**src/rtl/clock_tick_extractor.sv**
```systemverilog
// rtl/clock_tick_extractor.sv - divided-clock bit selector, resync, rising-edge tick and period meter
module clock_tick_extractor #(
  parameter int WIDTH       = 32,
  parameter int SYNC_STAGES = 2,
  parameter int PERIOD_W    = 32
) (
  input  logic                     clock,
  input  logic                     reset,
  input  logic [WIDTH-1:0]         divided_clocks,
  input  logic [$clog2(WIDTH)-1:0] sel,
  output logic                     tick,
  output logic [PERIOD_W-1:0]      period,
  output logic                     period_valid,
  output logic                     sel_busy
);
  localparam int SEL_W = $clog2(WIDTH);
  localparam int SET_W = $clog2(SYNC_STAGES + 2);
  localparam logic [SET_W-1:0] SETTLE_LOAD = SET_W'(SYNC_STAGES + 1);

  typedef enum logic [1:0] {ST_SETTLE, ST_ARM, ST_TRACK} state_t;

  state_t                 state_q, state_d;
  logic [SET_W-1:0]       settle_q, settle_d;
  logic [SEL_W-1:0]       sel_q, sel_d;
  logic [SYNC_STAGES-1:0] sync_q, sync_d;
  logic                   prev_q, prev_d;
  logic [PERIOD_W-1:0]    cnt_q, cnt_d;
  logic                   tick_q, tick_d;
  logic [PERIOD_W-1:0]    period_q, period_d;
  logic                   valid_q, valid_d;

  logic sel_bit;
  logic sel_changed;
  logic edge_seen;

  // Indices at or beyond WIDTH fall through the loop and read as 0.
  always_comb begin
    sel_bit = 1'b0;
    for (int i = 0; i < WIDTH; i++) begin
      if (sel_q == SEL_W'(i)) sel_bit = divided_clocks[i];
    end
  end

  assign sel_changed = (sel != sel_q);
  assign edge_seen   = sync_q[SYNC_STAGES-1] & ~prev_q;

  always_ff @(posedge clock) begin
    if (!reset) begin
      state_q  <= ST_SETTLE;
      settle_q <= SETTLE_LOAD;
      sel_q    <= sel;
      sync_q   <= '0;
      prev_q   <= 1'b0;
      cnt_q    <= '0;
      tick_q   <= 1'b0;
      period_q <= '0;
      valid_q  <= 1'b0;
    end else begin
      state_q  <= state_d;
      settle_q <= settle_d;
      sel_q    <= sel_d;
      sync_q   <= sync_d;
      prev_q   <= prev_d;
      cnt_q    <= cnt_d;
      tick_q   <= tick_d;
      period_q <= period_d;
      valid_q  <= valid_d;
    end
  end

  always_comb begin
    state_d  = state_q;
    settle_d = settle_q;
    if (sel_changed) begin
      state_d  = ST_SETTLE;
      settle_d = SETTLE_LOAD;
    end else begin
      case (state_q)
        ST_SETTLE: begin
          settle_d = settle_q - 1'b1;
          if (settle_q <= SET_W'(1)) state_d = ST_ARM;
        end
        ST_ARM:   if (edge_seen) state_d = ST_TRACK;
        ST_TRACK: state_d = ST_TRACK;
        default:  begin
          state_d  = ST_SETTLE;
          settle_d = SETTLE_LOAD;
        end
      endcase
    end
  end

  // prev follows the chain every cycle, so it already holds the settled level when ARM starts.
  always_comb begin
    sel_d     = sel;
    sync_d    = '0;
    sync_d[0] = sel_bit;
    for (int i = 1; i < SYNC_STAGES; i++) begin
      sync_d[i] = sync_q[i-1];
    end
    prev_d   = sync_q[SYNC_STAGES-1];
    cnt_d    = cnt_q;
    tick_d   = 1'b0;
    period_d = period_q;
    valid_d  = valid_q;
    if (sel_changed) begin
      sync_d  = '0;
      prev_d  = 1'b0;
      valid_d = 1'b0;
    end else begin
      case (state_q)
        ST_ARM: begin
          if (edge_seen) begin
            tick_d = 1'b1;
            cnt_d  = PERIOD_W'(1);
          end
        end
        ST_TRACK: begin
          cnt_d = (cnt_q == {PERIOD_W{1'b1}}) ? cnt_q : cnt_q + 1'b1;
          if (edge_seen) begin
            tick_d   = 1'b1;
            period_d = cnt_q;
            valid_d  = 1'b1;
            cnt_d    = PERIOD_W'(1);
          end
        end
        default: ;
      endcase
    end
  end

  always_comb begin
    tick         = tick_q;
    period       = period_q;
    period_valid = valid_q;
    sel_busy     = (state_q == ST_SETTLE);
  end

endmodule

```
**config.mk**
```make
export PLATFORM = asap7
export DESIGN_NAME = clock_tick_extractor
export DESIGN_NICKNAME = d
export VERILOG_FILES = /design/src/rtl/clock_tick_extractor.sv
export SDC_FILE = /design/constraint.sdc
export NUM_CORES = 1
export LEC_CHECK = 0
export BUFFER_PORTS_ARGS = -buffer_cell BUFx2_ASAP7_75t_R
export CAP_MARGIN = 40
export CELL_PAD_IN_SITES_DETAIL_PLACEMENT = 1
export CELL_PAD_IN_SITES_GLOBAL_PLACEMENT = 1
export CORE_ASPECT_RATIO = 0.75
export CORE_MARGIN = 0.5
export CORE_UTILIZATION = 48
export CORNER = BC
export CTS_BUF_LIST = BUFx8_ASAP7_75t_R BUFx16f_ASAP7_75t_R
export CTS_CLUSTER_DIAMETER = 10
export CTS_CLUSTER_SIZE = 20
export DETAILED_ROUTE_END_ITERATION = 12
export GPL_ROUTABILITY_DRIVEN = 0
export PLACE_DENSITY_LB_ADDON = 0.1
export SYNTH_ARGS = -nofsm -noshare
export SYNTH_HDL_FRONTEND = slang
export SYNTH_SLANG_ARGS = --single-unit
```
**constraint.sdc**
```tcl
# times in ps, capacitances in fF
create_clock -name clock -period 601 [get_ports clock]
set_input_delay 30.05 -clock clock [delete_from_list [all_inputs] [get_ports clock]]
set_output_delay 30.05 -clock clock [all_outputs]
set_load 0.5 [all_outputs]
```
Word level (Yosys, flattened, before mapping)
Cells that the tools add are included.
- reductions and logical operators: 10
- $lt $le $gt $ge: 1
- add/subtract/negate cells: 2
- equal/unequal tests: 38
- bitwise operators: 5
- multiplexer cells: 41
- operators with widths (cell ; count):
    two-way mux 32 bit ; 3
    == test 5 bit, second input constant ; 16
    one-hot mux 32 bit (2 select lines) ; 1
    == test 5 x 4 -> 1 bit, second input constant ; 8
    two-way mux 1 bit ; 33
    adder 32 x 1 -> 32 bit, second input constant ; 1
    == test 32 bit, second input constant ; 1
    == test 5 x 3 -> 1 bit, second input constant ; 4
    == test 5 x 2 -> 1 bit, second input constant ; 2
    one-hot mux 2 bit (3 select lines) ; 1
    == test 5 x 1 -> 1 bit, second input constant ; 1
    logical NOT 5 bit ; 1
    inequality test 5 bit ; 1
    two-way mux 2 bit ; 2
    NOT 1 bit ; 4
    one-hot mux 2 bit (2 select lines) ; 1
    AND reduction 2 bit ; 2
    AND reduction 4 bit ; 1
    OR reduction 2 bit ; 2
    inequality test 3 bit, second input constant ; 1
    AND reduction 3 bit ; 1
    OR reduction 3 bit ; 1
    == test 2 x 1 -> 1 bit, second input constant ; 1
    == test 2 bit, second input constant ; 1
    7 further kinds ; 7
- output and inout bits: 35
- bits in registers: 78
- bits of input ports: 39

Logic depth before layout (Yosys ltp)
Gate-level depths: netlist (run 1).
- depth after elaboration: 33
- mapped depth: 9

Worst setup path after synthesis (run 1)
OpenSTA, ideal clock, no wires.
- kind: register to register
- start point: reg cnt_q[17]
- end point: reg cnt_q[17]
- setup slack: 349.9 ps
- library setup time: 15.0 ps
- arrival time: 236.1 ps
- path buffers: 1
- clock period less this slack: 251.1 ps
- data required time: 586.0 ps
- cell stages (with the launch flop): 8
- path through: DFFHQNx1 OR5x1 OR3x1 OR4x1 NAND3x1 BUFx2 XOR2x2 AND2x2
- word-level cells in the longest chain between the ends: 4
- elaborated cells on any way between the ends: 7
- classes of those cells: 1 x add/sub; 2 x eq/ne; 3 x mux; 1 x reduce/logical
- ends and longest elaborated chain (item ; line ; RTL):
    start, declared ; 27 ; logic [PERIOD_W-1:0] cnt_q, cnt_d;
    start signal, assigned ; 64 ; cnt_q <= cnt_d;
    adder 32 x 1 -> 32 bit ; 119 ; cnt_d = (cnt_q == {PERIOD_W{1'b1}}) ? cnt_q : cnt_q + 1'b1;
    two-way mux 32 bit ; 119 ;
    two-way mux 32 bit ; 120 ; if (edge_seen) begin
    one-hot mux 32 bit (2 select lines) ; 111 ; case (state_q)
Parallel ways exist; a longest one is shown, timed or not. The select of a mux whose other input is x is not followed.
A chain may end at the register's enable or synchronous reset.

Final worst setup path (run 1)
- start point: reg sel_q[0]
- end point: reg period_q[10] (netlist: period[10])
- word-level cells in the longest chain between the ends: 3
- ends and longest elaborated chain (item ; line ; RTL):
    start, declared ; 24 ; logic [SEL_W-1:0] sel_q, sel_d;
    start signal, assigned ; 51 ; sel_q <= sel;
    start signal, assigned ; 61 ; sel_q <= sel_d;
    inequality test 5 bit ; 44 ; assign sel_changed = (sel != sel_q);
    NOT 1 bit (no line) ; -- ;
    AND reduction 3 bit (no line) ; -- ;
    end signal, assigned ; 66 ; period_q <= period_d;
    end, declared ; 29 ; logic [PERIOD_W-1:0] period_q, period_d;
No other way between the ends.

==> out/summary.txt, run 1 <==
Crit path launch type -> flop
CTS tree -> done
Worst Skew -> 2.69 ps
Drt via density -> 7.01
Top FF cell, synth -> DFFHQNx1
Fmax -> 3340 MHz
I/O Pins -> 74
Total die area -> 136 sq um
Critical R2R Launch -> sel_q[0]$_DFF_P_
CTS clock-pin slew for the worst setup and hold paths -> 14 ps
Final net count -> 519
CTS root buf -> BUFx8
Via Count -> 3,874
Cell internal pwr -> 0.000289 W
P_sw -> 0.0000850 W
DP Wirelength -> 697 um
Core box area -> 112 sq um
Gr usage total -> 0.0920
Setup tns final -> 0 ps
Port bufs -> 73
WS Path Type -> flop to flop
Area delta synth->final -> 15.4%
FF-to-FF End -> period[10]$_SDFFE_PN0P_
Die Width -> 13.3 um
Critical path capture point type -> flop
DRC -> 0
H-tree depth -> 3
Synth async-reset ratio -> 0
CTS Sinks -> 78
Max clock buf depth -> 2
Avg Cell Area, Syn -> 0.131 sq um
Hold_sp -> sel[4]
Worst EP required -> 639 ps
P_leak -> 42.4 nW
Synth top area cells -> DFFHQNx1 (42%), OA211x2 (13%), NAND2x1 (6.1%)
R2R Setup Slk -> 302 ps
Routed WL -> 970 um
Sequential share of power -> 0.531
Final Cycle Share -> 0.498
WL/cell -> 1.75 um
Synthesized Nets -> 453
Pin slew with the least headroom to its limit -> 98.7 ps
Max Slew Vio Count -> 0
Worst-path maximum fanout -> 39
Rows -> 34
DRT Pass-1 Iters -> 3
Worst-skew pair later-pin latency -> 41 ps
RSZ-0062 raised after global routing -> no
Hold path endpoint -> sel_q[4]$_DFF_P_
Share of layout cells above drive strength 1 -> 0.419
Slew headroom -> 0.692
Post_cts resized -> 0
GRT overflow -> 0
Cts bufs inserted -> 9
Worst Setup Slack, final -> 302 ps
Clock Power Share -> 0.414
Hold Crit Class -> input pin to flop
N_diodes -> 0
Post-Syn Area -> 54.4 sq um
Cell taking the most area after synthesis -> DFFHQNx1
Register area share after synthesis -> 0.418
Maximum VDD drop -> 1.35 mV
Sw Ratio -> 0.228
Chip Height -> 10.2 um
First-pass GRT wire length -> 1.62 mm
Final number of hold-violating endpoints -> 0
Hold path cells -> 2
Yosys reg bits -> 78
Pin count of the biggest net entering global routing -> 40
Design area -> 62.8 sq um
Tot Pwr -> 0.000374 W
Vias in the first global route -> 3,680
PwrDens -> 5950 nW/um^2
Synth top cells by count -> DFFHQNx1 (78), OA211x2 (59), INVx1 (51)
Post-synthesis cell type count -> 30
Status -> complete, no violations
Post-Syn Instances -> 414
DP Area -> 60.1 sq um
# fillers -> 816
Count leader, synth -> DFFHQNx1
Initial DRC count -> 120
Worst hold slack -> 1.40 ps
Pre-CTS setup slack -> 302 ps
R2R depth -> 6
WP data arrival -> 338 ps
Initial core utilization -> 0.486
Min cycle time layout -> 299 ps
Comb power frac -> 0.055
Antenna viol nets, final -> 0
Final setup violation count -> 0
Ys Warns -> 1
Synth top area share -> 0.418
Max Cap Viol -> 0
Post-CTS Setup Inserts -> 0
## logic make-up after synthesis
family	synth area share
buffers and inverters	0.0820
flip-flops	0.418
AO/OA/AOI/OAI	0.245
AND/OR/NAND/NOR	0.232
XOR/XNOR	0.0236
## power by group through the flow
stage	combinational, W	sequential, W	clock, W
after floorplan	0.0000150	0.000203	0
after global placement	0.0000196	0.000205	0
after detailed placement	0.0000198	0.000205	0
after CTS	0.0000205	0.000198	0.000158
after global routing	0.0000218	0.000198	0.000163
final	0.0000207	0.000198	0.000155
## per-stage QoR
| stage | instances | util |
|---|---|---|
| after global routing | 553 | 0.561 |
| final | 553 | 0.561 |
| after detailed placement | 530 | 0.536 |
| after floorplan | 414 | - |
| after global placement | 528 | 0.531 |
| after CTS | 551 | 0.559 |
## layout make-up
type,count,area [sq um],share of cell area
Sequential cell,78,22.7,0.362
Clock inverter,6,0.452,0.00720
Timing Repair Buffer,82,6.42,0.102
Clock buffer,10,1.75,0.0279
Multi-Input combinational cell,258,27.2,0.434
Inverter,51,2.23,0.0355
Tap cell,68,1.98,0.0316
## timing repair
item | 4_1_cts | 5_1_grt
hold endpoints to repair | 5 | 2
endpoints found under the setup margin | 0 | 0
hold buffers | 5 | 2
## flip-flops by register name (all words and copies together) (netlist names)
| register | flops |
|---|---|
| tick | 1 |
| state_q | 2 |
| period_valid | 1 |
| sel_q | 5 |
| settle_q | 2 |
| prev_q | 1 |
| cnt_q | 32 |
| period | 32 |
| sync_q | 2 |
## placed cells by master (no fill, tap or decap), drive strengths merged, types with 4 or more instances in the layout
master / n
AND2: 16
AND3: 22
AND4: 11
AO21: 13
BUF: 92
DFFHQN: 78
INV: 57
NAND2: 38
NOR2: 4
OA21: 9
OA211: 59
OAI21: 24
OR2: 9
OR3: 17
OR4: 9
OR5: 5
XOR2: 7
## worst max-delay path: stages, from the launching register on
cell and delay (ps):
DFFHQNx1 71, XOR2x2 38, AND5x1 42, AND3x2 59
BUFx16f 30, NAND2x1 9, OA211x2 27
## how the worst max path moves through the flow
| stage | cells past startpoint | end | from | slack [ps] |
|---|---|---|---|---|
| 4_1_cts | 6 | period[10]$_SDFFE_PN0P_ | sel_q[0]$_DFF_P_ | 308 |
| 3_5_place_dp | 6 | period[10]$_SDFFE_PN0P_ | sel_q[0]$_DFF_P_ | 302 |
| 2_1_floorplan | 7 | cnt_q[17]$_SDFFE_PN0P_ | cnt_q[17]$_SDFFE_PN0P_ | 350 |
| 3_3_place_gp | 6 | cnt_q[0]$_SDFFE_PN0P_ | cnt_q[0]$_SDFFE_PN0P_ | 278 |
| 5_1_grt | 6 | period[10]$_SDFFE_PN0P_ | sel_q[0]$_DFF_P_ | 290 |
| 6_report | 6 | period[10]$_SDFFE_PN0P_ | sel_q[0]$_DFF_P_ | 302 |
## metal layers
layer	global-route usage	vias up	wire length, um	part of all wire
M5	0.0251	0	26	0.027
M6	0	0	0	0
M1	-	1586	-	-
M3	0.169	166	431	0.44
M4	0.0376	44	66	0.068
M2	0.220	2078	445	0.46
M7	0	-	0	0
No activity file was read; power rests on OpenSTA's default activity.
==> run 2, diff against run 1 <==
- CORE_UTILIZATION: 48 -> 40
- clock period: 601 -> 270 ps (I/O delays scaled with it)
==> run 2 against run 1 <==
Effect of this change: register-to-register slack got worse by 270 ps; core utilization fell by 7.0 points; sequential share of layout area fell by 1.6 points; global-route usage decreased by 0.91 points; sequential power increased by 120%; clock skew is 0.12 ps lower; routed wire length increased by 7.3%; critical path type unchanged; critical endpoint is now cnt_q[24]$_SDFFE_PN0P_.
==> out/summary.txt, run 2 (same netlist as run 1, synthesis figures left out) <==
DRT Pass-1 Iters -> 4 (+1)
Critical R2R Launch -> cnt_q[3]$_SDFFE_PN0P_
Pin count of the biggest net entering global routing -> 39 (-2.5%)
Post-layout util -> 0.491 (-0.0700)
Cts bufs inserted -> 9 (unchanged)
Vias in the first global route -> 3,798 (+3.2%)
Area taken by multi-input logic gates -> 27.2 sq um (unchanged)
CTS root buf -> BUFx8
Initial core utilization -> 0.407 (-0.0790)
DP Area -> 62.3 sq um (+3.7%)
Port bufs -> 73 (unchanged)
Final setup violation count -> 0 (unchanged)
P_leak -> 45.9 nW (+8.1%)
Pre-CTS setup slack -> 22.1 ps (-280 ps)
Hold path endpoint -> sel_q[0]$_DFF_P_
Maximum VDD drop -> 3.16 mV (+130%)
Max Slew Vio Count -> 0 (unchanged)
Post_cts resized -> 0 (unchanged)
Hold_sp -> sel[0]
Chip Height -> 11.1 um (+8.6%)
WP data arrival -> 277 ps (-61 ps)
R2R Setup Slk -> 27 ps (-275 ps)
# fillers -> 917 (+12%)
Rows -> 37 (+8.8%)
Pin slew with the least headroom to its limit -> 90.7 ps (-8.00 ps)
Critical path capture point type -> flop
CTS Hold Bufs -> 15 (+10)
Post-CTS Setup Inserts -> 0 (unchanged)
Hold Crit Class -> input pin to flop
Routed WL -> 1.04 mm (+7.3%)
Min cycle time layout -> 243 ps (-56.5 ps)
Slowest CP cell -> DFFHQNx1
Worst Skew -> 2.58 ps (-0.115 ps)
Core box area -> 134 sq um (+19%)
RSZ-0062 raised after global routing -> no
CTS clock-pin slew for the worst setup and hold paths -> 13 ps (about the same)
Status -> complete, no violations
Total die area -> 161 sq um (+18%)
WL/cell -> 1.75 um (about the same)
Area delta synth->final -> 20.6%
WS Path Type -> flop to flop
Fmax -> 4120 MHz (+23%)
Critical path, cell by cell -> OR4x1, OR5x1, NOR2x1, AND4x1, XNOR2x2, AND2x2
Die Width -> 14.5 um (+8.8%)
Antenna viol nets, final -> 0 (unchanged)
Worst-skew pair later-pin latency -> 41 ps (about the same)
Slew headroom -> 0.717 (+0.0250)
Worst Setup Slack, final -> 27.1 ps (-275 ps)
CTS tree -> done
Share of layout cells above drive strength 1 -> 0.458 (+0.0391)
Initial DRC count -> 115 (-4.2%)
Setup tns final -> 0 ps (unchanged)
Max Cap Viol -> 0 (unchanged)
GRT overflow -> 0 (unchanged)
CP bufs+invs -> 0 (-1)
H-tree depth -> 3 (unchanged)
I/O Pins -> 74 (unchanged)
Gr usage total -> 0.0829 (-0.00908)
Worst hold slack -> 8.91 ps (+7.50 ps)
DP Wirelength -> 749 um (+7.4%)
Commonest non-fill, non-tap cell in the layout -> BUFx2
N_diodes -> 0 (unchanged)
Commonest cells after routing, fill and taps aside -> BUFx2 (88), DFFHQNx1 (78), OA211x2 (59)
PwrDens -> 12,800 nW/um^2 (+110%)
Final net count -> 554 (+6.7%)
Sequential cell area -> 22.7 sq um (unchanged)
CP max stage delay -> 45 ps (-26 ps)
First-pass GRT wire length -> 1.72 mm (+6.1%)
Max clock buf depth -> 2 (unchanged)
CTS Sinks -> 78 (unchanged)
FF-to-FF End -> cnt_q[24]$_SDFFE_PN0P_
DRC -> 0 (unchanged)
Largest delay share family, worst path -> simple AND/OR/NAND/NOR gates
Via Count -> 4,006 (+3.4%)
Worst-path maximum fanout -> 7 (-82%)
Crit path launch type -> flop
Hold path cells -> 4 (+2)
R2R depth -> 6 (unchanged)
Final number of hold-violating endpoints -> 0 (unchanged)
Final Cycle Share -> 0.900 (+0.402)
Design area -> 65.6 sq um (+4.5%)
Drt via density -> 6.74 (-3.7%)
Worst EP required -> 304 ps (-336 ps)
-- run 2: through the flow --
step | power, W | instances
2_1_floorplan | 0.000485 | 414
3_3_place_gp | 0.000501 | 563
3_5_place_dp | 0.000502 | 563
4_1_cts | 0.000846 | 594
5_1_grt | 0.000861 | 594
6_report | 0.000839 | 594
-- run 2: tightest hold or removal path, cell delays in order --
cell and delay [ps]:
BUFx2 10, BUFx2 12, BUFx2 13, BUFx2 13
-- run 2: cell type report --
class	count	share of cell area
flip-flops and latches	78	0.347
well taps	74	0.0329
inverters	51	0.0340
clock buffers	10	0.0267
repair buffers	117	0.138
clock inverters	6	0.00689
multi-input cells	258	0.415
-- run 2: worst max path at each step --
stage	startpoint	to	cells past startpoint
floorplan	cnt_q[17]$_SDFFE_PN0P_	cnt_q[17]$_SDFFE_PN0P_	7
global placement	cnt_q[3]$_SDFFE_PN0P_	cnt_q[24]$_SDFFE_PN0P_	6
detailed placement	cnt_q[3]$_SDFFE_PN0P_	cnt_q[24]$_SDFFE_PN0P_	6
CTS	cnt_q[3]$_SDFFE_PN0P_	cnt_q[24]$_SDFFE_PN0P_	6
global route	cnt_q[3]$_SDFFE_PN0P_	cnt_q[24]$_SDFFE_PN0P_	6
finish	cnt_q[3]$_SDFFE_PN0P_	cnt_q[24]$_SDFFE_PN0P_	6
-- run 2: routing by layer --
| metal | routed length [um] | vias to the layer above | part of all wire | track usage |
|---|---|---|---|---|
| M4 | 74 | 41 | 0.071 | 0.0402 |
| M2 | 463 | 2140 | 0.44 | 0.190 |
| M5 | 28 | 0 | 0.027 | 0.0251 |
| M1 | - | 1656 | - | - |
| M7 | 0 | - | 0 | 0 |
| M6 | 0 | 0 | 0 | 0 |
| M3 | 475 | 169 | 0.46 | 0.153 |
-- run 2: report_power, final --
group / leakage, nW / switching (W) / internal (W)
Combinational: 31.3 / 0.0000240 / 0.0000308
Sequential: 12.7 / 0.00000125 / 0.000436
Clock: 1.83 / 0.000168 / 0.000179
Total: 45.9 / 0.000194 / 0.000646
==> run 3, diff against run 2 <==
- CORE_MARGIN: 0.5 -> 1.5
- MAX_ROUTING_LAYER: unset -> M5
==> run 3 against run 2 <==
Effect of this change: register-to-register slack got worse by 7 ps; sequential power about the same; first-iteration DRC count decreased by 1.7%; clock skew grew 0.22 ps; combinational power barely moved; via count is 2.6% lower; global-route usage up 0.15 points.
==> out/summary.txt, run 3 (same netlist as run 1, synthesis figures left out) <==
Final setup violation count -> 0 (unchanged)
Critical path capture point type -> flop
Initial DRC count -> 113 (-1.7%)
WS Path Type -> flop to flop
Commonest non-fill, non-tap cell in the layout -> BUFx2
Core box area -> 131 sq um (-2.3%)
RSZ-0062 raised after global routing -> no
Worst hold slack -> 9.96 ps (+1.06 ps)
Share of layout cells above drive strength 1 -> 0.453 (-0.00438)
# fillers -> 897 (-2.2%)
Post-layout util -> 0.499 (+0.00870)
Total die area -> 216 sq um (+34%)
Post_cts resized -> 0 (unchanged)
Max Cap Viol -> 0 (unchanged)
WP data arrival -> 284 ps (+7 ps)
Slew headroom -> 0.778 (+0.0612)
First-pass GRT wire length -> 1.83 mm (+6.3%)
Max Slew Vio Count -> 0 (unchanged)
CTS Hold Bufs -> 15 (unchanged)
Pin count of the biggest net entering global routing -> 35 (-10%)
Setup tns final -> 0 ps (unchanged)
Die Width -> 16.5 um (+14%)
CTS Sinks -> 78 (unchanged)
Fmax -> 4000 MHz (-2.9%)
Pin slew with the least headroom to its limit -> 71.1 ps (-19.6 ps)
GRT overflow -> 0 (unchanged)
Vias in the first global route -> 3,921 (+3.2%)
Max clock buf depth -> 2 (unchanged)
H-tree depth -> 3 (unchanged)
Worst-skew pair later-pin latency -> 41 ps (about the same)
Final number of hold-violating endpoints -> 0 (unchanged)
Min cycle time layout -> 250 ps (+7.14 ps)
Maximum VDD drop -> 4.83 mV (+53%)
Drt via density -> 6.66 (-1.3%)
Post-CTS Setup Inserts -> 0 (unchanged)
Gr usage total -> 0.0844 (+0.00150)
Crit path launch type -> flop
Worst-path maximum fanout -> 11 (+4)
WL/cell -> 1.89 um (+7.6%)
Rows -> 36 (-2.7%)
Final net count -> 548 (-1.1%)
DP Area -> 61.8 sq um (-0.94%)
DP Wirelength -> 805 um (+7.6%)
Final Cycle Share -> 0.926 (+0.0264)
DRT Pass-1 Iters -> 3 (-1)
Worst EP required -> 304 ps (about the same)
I/O Pins -> 74 (unchanged)
DRC -> 0 (unchanged)
Sequential cell area -> 22.7 sq um (unchanged)
Status -> complete, no violations
Chip Height -> 13.1 um (+18%)
Area taken by multi-input logic gates -> 27.2 sq um (unchanged)
Design area -> 65.3 sq um (-0.58%)
CTS tree -> done
Worst Skew -> 2.79 ps (+0.218 ps)
Initial core utilization -> 0.416 (+0.00962)
P_leak -> 45.1 nW (-1.6%)
PwrDens -> 13,200 nW/um^2 (+3.6%)
CTS clock-pin slew for the worst setup and hold paths -> 14 ps (about the same)
Cts bufs inserted -> 9 (unchanged)
Commonest cells after routing, fill and taps aside -> BUFx2 (88), DFFHQNx1 (78), OA211x2 (59)
Antenna viol nets, final -> 0 (unchanged)
Hold Crit Class -> input pin to flop
Via Count -> 3,902 (-2.6%)
CTS root buf -> BUFx8
N_diodes -> 0 (unchanged)
Port bufs -> 73 (unchanged)
Routed WL -> 1.11 mm (+6.1%)
Area delta synth->final -> 19.9%
[run 3: cell types whose count changed in the layout (fill, tap and decap cells not counted), sizes merged]
| cell | previous run | this run |
|---|---|---|
| BUF | 127 | 121 |
[run 3: metrics by stage]
step,std cells,worst slack [ps],power (W)
3_3_place_gp,555,18.1,0.000502
6_report,586,19.9,0.000864
4_1_cts,586,19.5,0.000872
3_5_place_dp,555,15.9,0.000502
2_1_floorplan,414,18.9,0.000485
5_1_grt,586,11.9,0.000886
[run 3: where the power goes]
| part | internal [W] | switching (W) | leakage, nW | total (W) |
|---|---|---|---|---|
| registers | 0.000436 | 0.00000139 | 12.7 | 0.000437 |
| clock network | 0.000197 | 0.000175 | 2.07 | 0.000372 |
| logic | 0.0000311 | 0.0000237 | 30.4 | 0.0000548 |
| total | 0.000664 | 0.000200 | 45.1 | 0.000864 |
[run 3: critical path, stage by stage (launching register included)]
cell	delay, ps
DFFHQNx1	45
OR5x1	39
OR3x1	31
OR4x1	35
NAND3x1	41
XOR2x2	36
AND2x2	14
[run 3: final timing paths]
path	from	end	slack [ps]	cells after the start
hold reg to reg	sync_q[0]$_SDFF_PP0_	sync_q[1]$_SDFF_PP0_	36	2
hold / removal	sel[2]	sel_q[2]$_DFF_P_	10	4
setup reg to reg	cnt_q[26]$_SDFFE_PN0P_	cnt_q[17]$_SDFFE_PN0P_	20	6
setup / recovery	cnt_q[26]$_SDFFE_PN0P_	cnt_q[17]$_SDFFE_PN0P_	20	6
[run 3: routing by layer]
layer	share of wire	global-route usage	up-vias	wire length, um
M1	-	-	1644	-
M2	0.47	0.158	2067	516
M3	0.40	0.110	147	447
M4	0.088	0.0325	44	97
M5	0.039	0.0188	0	43
M6	0	-	0	0
M7	0	-	-	0
[run 3: cell type report]
class / instances / area share
multi-input combinational: 258 / 0.417
sequential: 78 / 0.349
timing repair buffer: 111 / 0.131
inverter: 51 / 0.0342
tap: 72 / 0.0322
clock buffer: 10 / 0.0290
clock inverter: 6 / 0.00782
